--- config.mk ---
export PLATFORM = ihp-sg13g2
export DESIGN_NAME = demux_merge
export DESIGN_NICKNAME = d
export VERILOG_FILES = /design/src/rtl/demux_merge_pkg.sv /design/src/rtl/merge_fifo.sv /design/src/rtl/demux_merge.sv
export SDC_FILE = /design/constraint.sdc
export NUM_CORES = 1
export LEC_CHECK = 0
export ABC_AREA = 1
export BUFFER_PORTS_ARGS = -buffer_cell sg13g2_buf_2
export CAP_MARGIN = 20
export CORE_MARGIN = 17
export CORE_UTILIZATION = 25
export CTS_BUF_LIST = sg13g2_buf_4 sg13g2_buf_8
export CTS_CLUSTER_SIZE = 6
export DETAILED_ROUTE_END_ITERATION = 8
export SLEW_MARGIN = 20
export SYNTH_ARGS = -nofsm -noshare
export SYNTH_HDL_FRONTEND = slang
export SYNTH_HIERARCHICAL = 1
export SYNTH_SLANG_ARGS = --single-unit
--- constraint.sdc ---
create_clock -name clk -period 1.5 [get_ports clk]
set_input_delay 0.225 -clock clk [delete_from_list [all_inputs] [get_ports clk]]
set_output_delay 0.225 -clock clk [all_outputs]
set_load 0.005 [all_outputs]
--- src/rtl/demux_merge_pkg.sv ---
// Shared constants and the tagged FIFO entry for the ALU/Buffer2 merge stage.
package demux_merge_pkg;

  localparam int unsigned DATA_W = 32;

  localparam logic OP_ALU  = 1'b0;
  localparam logic OP_BUF2 = 1'b1;

  typedef struct packed {
    logic              op;
    logic [DATA_W-1:0] data;
  } entry_t;

endpackage

--- src/rtl/merge_fifo.sv ---
// DEPTH-entry synchronous FIFO of tagged words; head entry is read combinationally.
module merge_fifo
  import demux_merge_pkg::*;
#(
  parameter int unsigned DEPTH = 2
) (
  input  logic   clk,
  input  logic   rst,
  input  logic   push,
  input  entry_t wdata,
  input  logic   pop,
  output entry_t rdata,
  output logic   full,
  output logic   empty
);

  localparam int unsigned PTR_W = (DEPTH > 1) ? $clog2(DEPTH) : 1;
  localparam int unsigned CNT_W = $clog2(DEPTH + 1);

  entry_t             mem [DEPTH];
  logic [PTR_W-1:0]   wr_ptr;
  logic [PTR_W-1:0]   rd_ptr;
  logic [CNT_W-1:0]   count;
  logic               do_push;
  logic               do_pop;

  assign full    = (count == CNT_W'(DEPTH));
  assign empty   = (count == '0);
  assign do_push = push && !full;
  assign do_pop  = pop && !empty;

  // Pointers wrap naturally because DEPTH is a power of two.
  always_ff @(posedge clk) begin
    if (rst) begin
      wr_ptr <= '0;
      rd_ptr <= '0;
      count  <= '0;
    end else begin
      if (do_push) wr_ptr <= wr_ptr + PTR_W'(1);
      if (do_pop)  rd_ptr <= rd_ptr + PTR_W'(1);
      case ({do_push, do_pop})
        2'b10:   count <= count + CNT_W'(1);
        2'b01:   count <= count - CNT_W'(1);
        default: count <= count;
      endcase
    end
  end

  always_ff @(posedge clk) begin
    if (do_push) mem[wr_ptr] <= wdata;
  end

  // Gate the head with empty so an idle output reads as all zeros.
  assign rdata = empty ? '0 : mem[rd_ptr];

endmodule

--- src/rtl/demux_merge.sv ---
// Round-robin merge of the ALU and Buffer2 result paths into a tagged output FIFO.
module demux_merge
  import demux_merge_pkg::*;
#(
  parameter int unsigned DEPTH = 2,
  parameter int unsigned CW    = 16
) (
  input  logic              clk,
  input  logic              rst,
  input  logic [DATA_W-1:0] alu_data,
  input  logic              alu_valid,
  output logic              alu_ready,
  input  logic [DATA_W-1:0] buf2_data,
  input  logic              buf2_valid,
  output logic              buf2_ready,
  output logic [DATA_W-1:0] out_data,
  output logic              out_op,
  output logic              out_valid,
  input  logic              out_ready,
  output logic [CW-1:0]     cnt_alu,
  output logic [CW-1:0]     cnt_buf2
);

  logic   last_grant;
  logic   grant;
  logic   space;
  logic   alu_fire;
  logic   buf2_fire;
  logic   push;
  logic   pop;
  logic   full;
  logic   empty;
  entry_t wdata;
  entry_t rdata;

  // On conflict the source that did not win last time is granted.
  always_comb begin
    grant = OP_ALU;
    if (alu_valid && buf2_valid) grant = ~last_grant;
    else if (buf2_valid)         grant = OP_BUF2;
  end

  assign space      = !full;
  assign alu_ready  = space && alu_valid  && (grant == OP_ALU);
  assign buf2_ready = space && buf2_valid && (grant == OP_BUF2);
  assign alu_fire   = alu_valid  && alu_ready;
  assign buf2_fire  = buf2_valid && buf2_ready;
  assign push       = alu_fire || buf2_fire;
  assign pop        = out_valid && out_ready;

  assign wdata.op   = grant;
  assign wdata.data = (grant == OP_BUF2) ? buf2_data : alu_data;

  merge_fifo #(.DEPTH(DEPTH)) u_fifo (
    .clk   (clk),
    .rst   (rst),
    .push  (push),
    .wdata (wdata),
    .pop   (pop),
    .rdata (rdata),
    .full  (full),
    .empty (empty)
  );

  assign out_valid = !empty;
  assign out_data  = rdata.data;
  assign out_op    = rdata.op;

  always_ff @(posedge clk) begin
    if (rst) begin
      last_grant <= OP_BUF2;
      cnt_alu    <= '0;
      cnt_buf2   <= '0;
    end else begin
      if (push)      last_grant <= grant;
      if (alu_fire)  cnt_alu    <= cnt_alu + CW'(1);
      if (buf2_fire) cnt_buf2   <= cnt_buf2 + CW'(1);
    end
  end

endmodule

Yosys cells after proc, flatten, opt, wreduce, memory -nomap -nowiden
Memory sizes are Yosys's and may differ from the RTL's. A register that Yosys moved wholly into a read port is not among the register bits.
Cells that the tools add are included.

word-level totals
  register bits after elaboration = 37
  bits in writable memories = 66
  input bits = 69
  output and inout port bits = 68
  word-level logic and storage cells = 42
  memories kept = 1

memories
  name        depth  bits a word  rd ports  clocked after Yosys merged registers in  wr ports  RTL line          source
  u_fifo.mem  2      33           1         1                                        1         merge_fifo.sv:20  entry_t mem [DEPTH];

operators by class
  $add $sub $neg = 6
  eq/ne operators = 3
  mux-type cells = 9
  bitwise logic cells = 2
  reductions and logical operators = 15

operators by type and width
  kind                                                  number
  2-to-1 mux 33 bit                                     1
  adder 16 x 1 -> 16 bit (second input constant)        2
  2-to-1 mux 32 bit                                     1
  logical AND 1 bit                                     10
  2-to-1 mux 1 bit                                      6
  equality test 2 bit (second input constant)           2
  case mux 2 bit (2 select lines)                       1
  adder 1 bit (second input constant)                   2
  adder 2 x 1 -> 2 bit (second input constant)          1
  equality test 2 x 1 -> 1 bit (second input constant)  1
  zero test 1 bit                                       2
  zero test 2 bit                                       1
  NOT 1 bit                                             2
  nonzero test 2 bit                                    1
  subtractor 2 x 1 -> 2 bit (second input constant)     1
  logical OR 1 bit                                      1

Depth between registers and ports, before layout
Gate-level depths: netlist of run 1.

  depth after elaboration = 9
  gate-level depth with buffers = 14
  gate-level depth less buffers = 14

Cells and area by module
The synthesis of run 1 kept the hierarchy.

modules (own cells, without submodules)
  module       times used  cells an instance  area an instance (sq um)  sequential area each (sq um)
  merge_fifo   1           427                6726.0                    3478.2
  demux_merge  1           215                3396.6                    1616.6

Worst setup path after synthesis of run 1
No wires, ideal clock.

  kind = register to register
  start = register u_fifo.count[0]
  end = register cnt_buf2[15]
  library setup time = 0.118 ns
  arrival time = 1.372 ns
  required time = 1.382 ns
  setup slack = 0.010 ns
  stages on the path, launching flop included = 14
  path buffers = 0
  period minus slack after synthesis = 1.490 ns
  cell sequence = dfrbpq_1 -> inv_4 -> nand2_2 -> inv_1 -> inv_1 -> nand3_1 -> nor2_2 -> nand4_1 -> nor3_2 -> nand3_1 -> nor3_1 -> nand3_1 -> nand2_1 -> nor2_1

on the way
  cells in the longest elaborated chain, start to end = 5

RTL lines
  what                            RTL line           source
  from (decl)                     merge_fifo.sv:23   logic [CNT_W-1:0] count;
  from (signal assigned)          merge_fifo.sv:42   2'b10: count <= count + CNT_W'(1);
  from (signal assigned)          merge_fifo.sv:43   2'b01: count <= count - CNT_W'(1);
  from (signal assigned)          merge_fifo.sv:44   default: count <= count;
  equality test 2 bit             merge_fifo.sv:27   assign full = (count == CNT_W'(DEPTH));
  named net full                  demux_merge.sv:31  logic full;
  zero test 1 bit                 demux_merge.sv:43  assign space = !full;
  logical AND 1 bit (2 in a row)  demux_merge.sv:45  assign buf2_ready = space && buf2_valid && (grant == OP_BUF2);
  logical AND 1 bit               demux_merge.sv:47  assign buf2_fire = buf2_valid && buf2_ready;
  to (signal assigned)            demux_merge.sv:77  if (buf2_fire) cnt_buf2 <= cnt_buf2 + CW'(1);
  to (decl)                       demux_merge.sv:21  output logic [CW-1:0] cnt_buf2

The timed path passes the listed nets, and every way through them passes these cells.
A chain may end at the register's enable or synchronous reset.

Worst setup path in the final report of run 1
  start = register u_fifo.count[0]
  end = register cnt_buf2[13]

Same word-level chain as after synthesis.

==> results.sh, run 1 <==
export IMPL_fin_setup_tns_ps=-15.6
export IMPL_dpl_hpwl_mm=16.5
export IMPL_synth_avg_cell_area_um2=15.8
export IMPL_drc=0
export IMPL_overflow=0
export IMPL_synth_distinct_cells=27
export IMPL_critical_path_slowest_cell="dfrbpq_2"
export IMPL_routed_via_density=4.77
export IMPL_worst_slack_ps=-8.02
export IMPL_yosys_warnings=4
export IMPL_nets=1019
export IMPL_cp_start_kind="flop"
export IMPL_hold_path_class="in2reg"
export IMPL_core_mm2=0.0394
export IMPL_initial_core_util=0.257
export IMPL_crit_fanout=3
export IMPL_crit_required_ps=1610
export IMPL_crit_chain="inv_4 > nand2_2 > inv_2 > inv_2 > nand3_1 > nor2_2 > nand4_1 > nor3_2 > nand3_1 > nor2_2 > inv_2 > nor2b_2 > nor2_2 > nor3_2"
export IMPL_max_freq_mhz=663
export IMPL_gp_congestion=0.532
export IMPL_areaGrowthSynthToFinish_pct=28.4
export IMPL_n_antenna_cell=0
export IMPL_drv_slew=0
export IMPL_fanout_violations=1
export IMPL_drt_initial_drc_count=142
export IMPL_yosys_area_top_type="dfrbpq_1"
export IMPL_end_kind="flop"
export IMPL_cellPowerDensity_mw_per_mm2=652
export IMPL_hold_viol_final=0
export IMPL_synthFlopType="dfrbpq_1"
export IMPL_tapCellCount=0
export IMPL_cts_path_max_buffers=2
export IMPL_grt_pass1_wl_mm=31.4
export IMPL_wl_mm=20.5
export IMPL_highest_layer="Metal4"
export IMPL_ir_drop_v=0.0224
export IMPL_grt_use_total=0.0494
export IMPL_first_global_vias=4921
export IMPL_wl_per_cell_um=21.4
export IMPL_num_vias=4562
export IMPL_seq_area_frac_synth=0.503
export IMPL_rsz0062_at_grt="true"
export IMPL_antenna_found_initial=0
export IMPL_yosysTopAreaCellShare=0.503
export IMPL_setup_viol=2
export IMPL_cts_tree="built"
export IMPL_firstDrtPassIters=4
export IMPL_cts_root_buffer_cell="buf_8"
export IMPL_dr_wl_metal4_um=105
export IMPL_drive_gt1_frac=0.349
export IMPL_die_area_mm2=0.0553
export IMPL_wl_metal3_mm=9.40
export IMPL_yosys_top_cells_area="dfrbpq_1, nand2_2, nand2_1, mux2_1, inv_1"
export IMPL_grt_max_degree=17
export IMPL_cp_top_family="simple AND/OR/NAND/NOR gates"
export IMPL_critPathKind="reg2reg"
export IMPL_clkTransAtPathRegs_ps=30
export IMPL_slowest_delay_ps=200
export IMPL_ioPinCount=137
export IMPL_worst_pin_slew_ps=207
export IMPL_slew_headroom=0.918
export IMPL_clock_skew_ps=3.35
export IMPL_postCtsHoldBufs=0
export IMPL_fp_row_count=52
export IMPL_drt_metal2_wl_mm=11.0
export IMPL_yosysMostFrequentCell="nand2_2"
export IMPL_violations="max-fanout violations, negative setup slack"
export IMPL_htree_levels=4
export IMPL_dpl_worst_slack_ps=-15.0
export IMPL_numCtsBuffers=17
export IMPL_drv_cap=0
export IMPL_finalCritPeriodShare=1.01
export IMPL_die_h_um=235
export IMPL_ys_top_cells_by_count="nand2_2, dfrbpq_1, nand2_1"
export IMPL_clock_sinks=104
export IMPL_path_buf_inv=4
export IMPL_ys_ff_latch=104
export IMPL_ant_nets=0
export IMPL_synth_area_mm2=0.0101
export IMPL_status="complete, but fails checks"
export IMPL_insertion_delay_ps=240
export IMPL_arrival_ps=1620
export IMPL_p_leak_nw=1710
export IMPL_portBuffers=136
export IMPL_syn_inst=642
export IMPL_min_period_ps=1510
export IMPL_die_w_um=235
layout by cell type (no fill, tap or decap), drive strengths merged, types with 3 or more instances in the layout:
cell,n
buf,232
nand2,227
tiehi,104
dfrbpq,104
inv,80
nor2,44
a21oi,41
o21ai,36
nor3,34
mux2,32
nand3,8
nor2b,7
nand4,3
power by group:
group          switching (W)  internal, W
Clock               0.000696     0.000843
Combinational        0.00102     0.000820
Sequential          0.000263      0.00483
worst register-to-register path, stage by stage, from the launching register on:
cell	delay (ps)
dfrbpq_2	200
inv_4	30
nand2_2	40
inv_2	30
inv_2	30
nand3_1	90
nor2_2	80
nand4_1	140
nor3_2	140
nand3_1	190
nor2_2	120
inv_2	50
nor2b_2	70
nor2_2	50
nor3_2	90
layout make-up:
type,count,area (um2)
Clock inverter,8,43.5
Fill cell,2650,26400
Clock buffer,17,401
Tie cell,104,755
Inverter,72,408
Timing Repair Buffer,215,1970
Multi-Input combinational cell,436,4330
Sequential cell,104,5100
metrics by stage:
| stage | hold slack [ps] | power (W) | area, um2 | util | cells |
|---|---|---|---|---|---|
| after global routing | 121 | 0.00896 | 13000 | 0.330 | 956 |
| final | 159 | 0.00847 | 13000 | 0.330 | 956 |
| after CTS | 138 | 0.00857 | 12900 | 0.326 | 948 |
| after detailed placement | 280 | 0.00699 | 12400 | 0.313 | 915 |
| after global placement | 279 | 0.00694 | 12400 | 0.313 | 915 |
| after floorplan | 266 | 0.00627 | 10900 | - | 744 |
state kept, by name (all words and copies together) (netlist names), named ones only:
name / count
cnt_alu: 16
cnt_buf2: 16
last_grant: 1
u_fifo/count: 2
u_fifo/mem: 66
u_fifo/rd_ptr: 1
u_fifo/wr_ptr: 1
logic make-up after synthesis:
| group | after synthesis | share of synthesized area |
|---|---|---|
| xor+xnor | 1 | 0.00143 |
| mux | 32 | 0.0574 |
| flops | 104 | 0.503 |
| compound gates | 77 | 0.0701 |
| other cells | 2 | 0.00143 |
| buf+inv | 100 | 0.0724 |
| simple gates | 326 | 0.294 |
path summary, 6_finish.rpt:
| check | from | end | slack (ps) | cells past startpoint |
|---|---|---|---|---|
| max | u_fifo/count[0] | cnt_buf2[13] | -8 | 14 |
| min | rst | cnt_buf2[14] | 160 | 2 |
| max reg2reg | u_fifo/count[0] | cnt_buf2[13] | -8 | 14 |
| min reg2reg | u_fifo/mem[1][0] | u_fifo/mem[1][0] | 290 | 2 |
metal layers:
metal   vias up  GRT usage
Metal5        -          0
Metal4        0          0
Metal3       21     0.0855
Metal2     1917      0.115
Metal1     2624          -
repair_timing:
action,4_1_cts,5_1_grt
pin swaps,3,12
setup buffers,8,10
endpoints found under the setup margin,2,89
gates resized for setup,1,19
(Power assumes the default switching activity.)
==> run 2, diff against run 1 <==
Settings changed: RECOVER_POWER set to 25.
==> run 2 against run 1 <==
Against the previous run: the flow still finishes with violations (max-fanout violations, negative setup slack); register-to-register slack is essentially flat; wire length is essentially flat; total power is essentially flat; combinational power is essentially flat.
==> results.sh, run 2 (same netlist as run 1, synthesis figures left out) <==
export IMPL_htree_levels=4
export IMPL_die_h_um=235
export IMPL_initial_core_util=0.257
export IMPL_crit_required_ps=1610
export IMPL_portBuffers=136
export IMPL_wl_mm=20.4
export IMPL_p_total_w=0.00847
export IMPL_drc=0
export IMPL_drt_metal2_wl_mm=10.8
export IMPL_dr_wl_metal4_um=200
export IMPL_first_global_vias=4921
export IMPL_largest_register="u_fifo/mem"
export IMPL_cp_start_kind="flop"
export IMPL_n_antenna_cell=0
export IMPL_die_w_um=235
export IMPL_clock_sinks=104
export IMPL_ioPinCount=137
export IMPL_multi_input_area_mm2=0.00433
export IMPL_numCtsBuffers=17
export IMPL_r2r_end="cnt_alu[14]"
export IMPL_hold_path_end="cnt_buf2[14]"
export IMPL_final_common_cell="buf_2"
export IMPL_max_freq_mhz=663
export IMPL_nets=1019
export IMPL_final_util=0.329
export IMPL_seqCellArea_mm2=0.00510
export IMPL_routed_via_density=4.77
export IMPL_n_fill_cell=2657
export IMPL_worst_slack_ps=-8.82
export IMPL_setup_viol=3
export IMPL_end_kind="flop"
export IMPL_grt_max_degree=17
export IMPL_drt_initial_drc_count=140
export IMPL_critical_path_slowest_cell="dfrbpq_2"
export IMPL_firstDrtPassIters=4
export IMPL_areaGrowthSynthToFinish_pct=28.2
export IMPL_core_mm2=0.0394
export IMPL_slew_headroom=0.918
export IMPL_crit_fanout=4
export IMPL_fin_setup_tns_ps=-15.5
export IMPL_largest_reg_flops=66
export IMPL_cts_path_max_buffers=2
export IMPL_cts_tree="built"
export IMPL_finalCritPeriodShare=1.01
export IMPL_cts_root_buffer_cell="buf_8"
export IMPL_wl_per_cell_um=21.4
export IMPL_die_area_mm2=0.0553
export IMPL_dpl_cell_count=915
export IMPL_wl_metal3_mm=9.40
export IMPL_insertion_delay_ps=240
export IMPL_drive_gt1_frac=0.338
export IMPL_tapCellCount=0
export IMPL_cellPowerDensity_mw_per_mm2=653
export IMPL_grt_pass1_wl_mm=31.4
export IMPL_violations="max-fanout violations, negative setup slack"
export IMPL_grt_use_total=0.0494
export IMPL_fp_row_count=52
export IMPL_slowest_delay_ps=200
export IMPL_rsz0062_at_grt="true"
export IMPL_worst_pin_slew_ps=207
export IMPL_num_vias=4562
export IMPL_hold_viol_final=0
export IMPL_arrival_ps=1620
export IMPL_overflow=0
export IMPL_post_route_cell_area_mm2=0.0130
export IMPL_path_buf_inv=4
export IMPL_ir_drop_v=0.0224
export IMPL_most_common_layout_cells="buf_2, nand2_2, tiehi, dfrbpq_1, nand2_1"
export IMPL_dpl_hpwl_mm=16.5
export IMPL_status="complete, but fails checks"
export IMPL_hp_start="rst"
export IMPL_drv_slew=0
export IMPL_hold_path_class="in2reg"
export IMPL_min_delay_path_depth=2
export IMPL_antenna_found_initial=0
export IMPL_min_period_ps=1510
export IMPL_fanout_violations=1
export IMPL_regToRegSetupSlack_ps=-9
export IMPL_r2r_cells=13
export IMPL_crit_chain="inv_4 > nand2_2 > inv_2 > inv_2 > nand2_2 > a21oi_2 > nand4_1 > nor3_2 > nand3_1 > nor3_2 > buf_1 > o21ai_1 > nor2b_1"
export IMPL_placed_area_mm2=0.0124
export IMPL_largestRegisters="u_fifo/mem (66), cnt_alu (16), cnt_buf2 (16)"
export IMPL_fin_cells=956
export IMPL_drv_cap=0
export IMPL_ant_nets=0
export IMPL_gp_congestion=0.532
export IMPL_rr_startpoint="u_fifo/count[0]"
export IMPL_clkTransAtPathRegs_ps=30
export IMPL_clock_skew_ps=3.15
export IMPL_critPathKind="reg2reg"
export IMPL_p_leak_nw=1710
export IMPL_cp_top_family="simple AND/OR/NAND/NOR gates"
## run 2: cell count changes in the layout (fill, tap and decap cells not counted)
cell / delta
buf_1: +11
buf_2: -11
## run 2: what timing repair did
| item | 4_1_cts | 5_1_grt |
|---|---|---|
| pin swaps | 3 | 12 |
| endpoints found under the setup margin | 2 | 89 |
| resized for setup | 1 | 19 |
| setup buffers | 8 | 10 |
| hold buffers | 0 | 0 |
## run 2: power breakdown
group | switching [W] | total (W) | internal, W
Sequential | 0.000262 | 0.00509 | 0.00483
Clock | 0.000694 | 0.00154 | 0.000843
Combinational | 0.00102 | 0.00184 | 0.000820
## run 2: cell type report
| class | instances | share of cell area |
|---|---|---|
| flip-flops and latches | 104 | 0.393 |
| multi-input cells | 436 | 0.333 |
| repair buffers | 215 | 0.150 |
| tie cells | 104 | 0.0582 |
| inverters | 72 | 0.0315 |
| clock buffers | 17 | 0.0309 |
| clock inverters | 8 | 0.00336 |
## run 2: routing by layer
metal,GRT usage,vias up,share of wire
Metal5,0,-,0
Metal4,0,0,0.0098
Metal3,0.0855,35,0.46
Metal2,0.115,1907,0.53
Metal1,-,2620,-
## run 2: metrics by stage
| step | setup WS, ps | hold slack (ps) |
|---|---|---|
| 6_report | -8.82 | 159 |
| 5_1_grt | -126 | 121 |
| 2_1_floorplan | 9.99 | 266 |
| 3_5_place_dp | -15.0 | 280 |
| 4_1_cts | 14.7 | 138 |
| 3_3_place_gp | 57.1 | 279 |
## run 2: worst max path at each step
stage                         to       startpoint  cells after the start
6_report             cnt_alu[14]  u_fifo/count[0]                     13
3_5_place_dp         cnt_alu[15]  u_fifo/count[0]                     13
4_1_cts              out_data[8]             flop                      6
5_1_grt             cnt_buf2[13]  u_fifo/count[0]                     14
3_3_place_gp   u_fifo/mem[1][18]  u_fifo/count[0]                     13
2_1_floorplan       cnt_buf2[15]  u_fifo/count[0]                     13
==> run 3, diff against run 2 <==
Settings changed: MAX_ROUTING_LAYER set to Metal4.
==> run 3 against run 2 <==
Against the previous run: die area is the same; the run still ends with max-fanout violations, negative setup slack unresolved; clock power is essentially flat; core utilization fell by 0.11 points; largest power group unchanged; critical path type unchanged; clock skew about the same; via count rose by 0.22%; setup slack better by 4.9 ps; global-route usage grew 1.9 points; sequential power about the same; register-to-register slack is essentially flat; fmax up 0.33%.
==> results.sh, run 3 (same netlist as run 1, synthesis figures left out) <==
export IMPL_drv_cap=0
export IMPL_die_h_um=235
export IMPL_cts_root_buffer_cell="buf_8"
export IMPL_first_global_vias=4935
export IMPL_min_delay_path_depth=2
export IMPL_status="complete, but fails checks"
export IMPL_postCtsHoldBufs=0
export IMPL_drv_slew=0
export IMPL_crit_fanout=3
export IMPL_end_kind="flop"
export IMPL_drive_gt1_frac=0.314
export IMPL_most_common_layout_cells="nand2_2, buf_2, tiehi, dfrbpq_1, nand2_1"
export IMPL_nets=1019
export IMPL_tapCellCount=0
export IMPL_regToRegSetupSlack_ps=-4
export IMPL_grt_pass1_wl_mm=31.5
export IMPL_die_area_mm2=0.0553
export IMPL_cp_start_kind="flop"
export IMPL_rsz0062_at_grt="true"
export IMPL_crit_required_ps=1610
export IMPL_hold_viol_final=0
export IMPL_max_freq_mhz=665
export IMPL_cellPowerDensity_mw_per_mm2=654
export IMPL_finalCritPeriodShare=1.00
export IMPL_wl_mm=20.5
export IMPL_ir_drop_v=0.0224
export IMPL_grt_max_degree=17
export IMPL_worst_hold_slack_ps=156
export IMPL_antenna_found_initial=0
export IMPL_p_leak_nw=1710
export IMPL_htree_levels=4
export IMPL_grt_use_total=0.0683
export IMPL_r2r_end="cnt_buf2[13]"
export IMPL_n_antenna_cell=0
export IMPL_min_period_ps=1500
export IMPL_numCtsBuffers=17
export IMPL_n_fill_cell=2664
export IMPL_worst_pin_slew_ps=207
export IMPL_wl_per_cell_um=21.4
export IMPL_largestRegisters="u_fifo/mem (66), cnt_alu (16), cnt_buf2 (16)"
export IMPL_final_util=0.328
export IMPL_overflow=0
export IMPL_slew_headroom=0.917
export IMPL_startpoint="u_fifo/count[0]"
export IMPL_fanout_violations=1
export IMPL_largest_register="u_fifo/mem"
export IMPL_setup_viol=1
export IMPL_multi_input_area_mm2=0.00432
export IMPL_clock_sinks=104
export IMPL_fin_setup_tns_ps=-3.92
export IMPL_drc=0
export IMPL_worst_slack_ps=-3.92
export IMPL_clock_skew_ps=3.09
export IMPL_portBuffers=136
export IMPL_fp_row_count=52
export IMPL_dpl_hpwl_mm=16.5
export IMPL_worstSetupEndpoint="cnt_buf2[13]"
export IMPL_critPathKind="reg2reg"
export IMPL_routed_via_density=4.78
export IMPL_initial_core_util=0.257
export IMPL_firstDrtPassIters=4
export IMPL_dpl_cell_count=915
export IMPL_cts_path_max_buffers=2
export IMPL_ioPinCount=137
export IMPL_arrival_ps=1610
export IMPL_core_mm2=0.0394
export IMPL_clkTransAtPathRegs_ps=30
export IMPL_gp_congestion=0.663
export IMPL_r2r_cells=14
export IMPL_drt_initial_drc_count=130
export IMPL_cts_tree="built"
export IMPL_num_vias=4572
export IMPL_insertion_delay_ps=240
export IMPL_die_w_um=235
export IMPL_final_common_cell="nand2_2"
export IMPL_seqCellArea_mm2=0.00510
export IMPL_violations="max-fanout violations, negative setup slack"
export IMPL_ant_nets=0
export IMPL_fin_cells=956
export IMPL_hold_path_class="in2reg"
export IMPL_largest_reg_flops=66
export IMPL_rr_startpoint="u_fifo/count[0]"
export IMPL_areaGrowthSynthToFinish_pct=27.8
## run 3: changes by cell type in the layout (fill, tap and decap cells not counted)
cell	before	now
buf_1	63	85
buf_2	140	118
nand2_2	128	127
nand2_1	99	100
## run 3: cell type report
type                            count  area share
Tie cell                          104      0.0584
Multi-Input combinational cell    436       0.334
Sequential cell                   104       0.394
Clock buffer                       17      0.0310
Timing Repair Buffer              215       0.147
Clock inverter                      8     0.00337
Inverter                           72      0.0316
## run 3: critical path, stage by stage (launching register included)
cell	delay [ps]
dfrbpq_2	200
inv_4	30
nand2_2	40
inv_2	30
inv_2	30
nand3_1	90
nor2_2	80
nand4_1	140
nor3_2	140
nand3_1	190
nor2_2	120
inv_2	50
nor2b_2	70
nor2_2	50
nor3_2	90
## run 3: per-layer routing
| layer | global-route usage | wire length, um |
|---|---|---|
| Metal5 | - | 0 |
| Metal2 | 0.115 | 10800 |
| Metal4 | 0 | 214 |
| Metal3 | 0.0853 | 9440 |
## run 3: timing repair
| action | 4_1_cts | 5_1_grt |
|---|---|---|
| setup buffers | 8 | 9 |
| pin swaps | 3 | 12 |
| cloned | 0 | 0 |
| gates resized for setup | 1 | 16 |
| setup endpoints to repair | 2 | 83 |
## run 3: worst min path at each step
| stage | from | endpoint | slack [ps] |
|---|---|---|---|
| after floorplan | u_fifo/mem[0][14] | u_fifo/mem[0][14] | 270 |
| after global placement | u_fifo/mem[1][0] | u_fifo/mem[1][0] | 280 |
| after detailed placement | u_fifo/mem[1][0] | u_fifo/mem[1][0] | 280 |
| after CTS | rst | cnt_buf2[14] | 140 |
| after global routing | rst | cnt_buf2[14] | 130 |
| final | rst | cnt_buf2[14] | 160 |
## run 3: stage by stage
stage	power, W	area (um2)	worst slack (ps)
after floorplan	0.00627	10900	9.99
after global placement	0.00694	12400	57.1
after detailed placement	0.00699	12400	-15.0
after CTS	0.00857	12900	14.7
after global routing	0.00895	12900	-126
final	0.00847	12900	-3.92
## run 3: power breakdown
group	switching [W]	internal [W]
Sequential	0.000262	0.00483
Combinational	0.00102	0.000818
Clock	0.000694	0.000843
Total	0.00197	0.00649
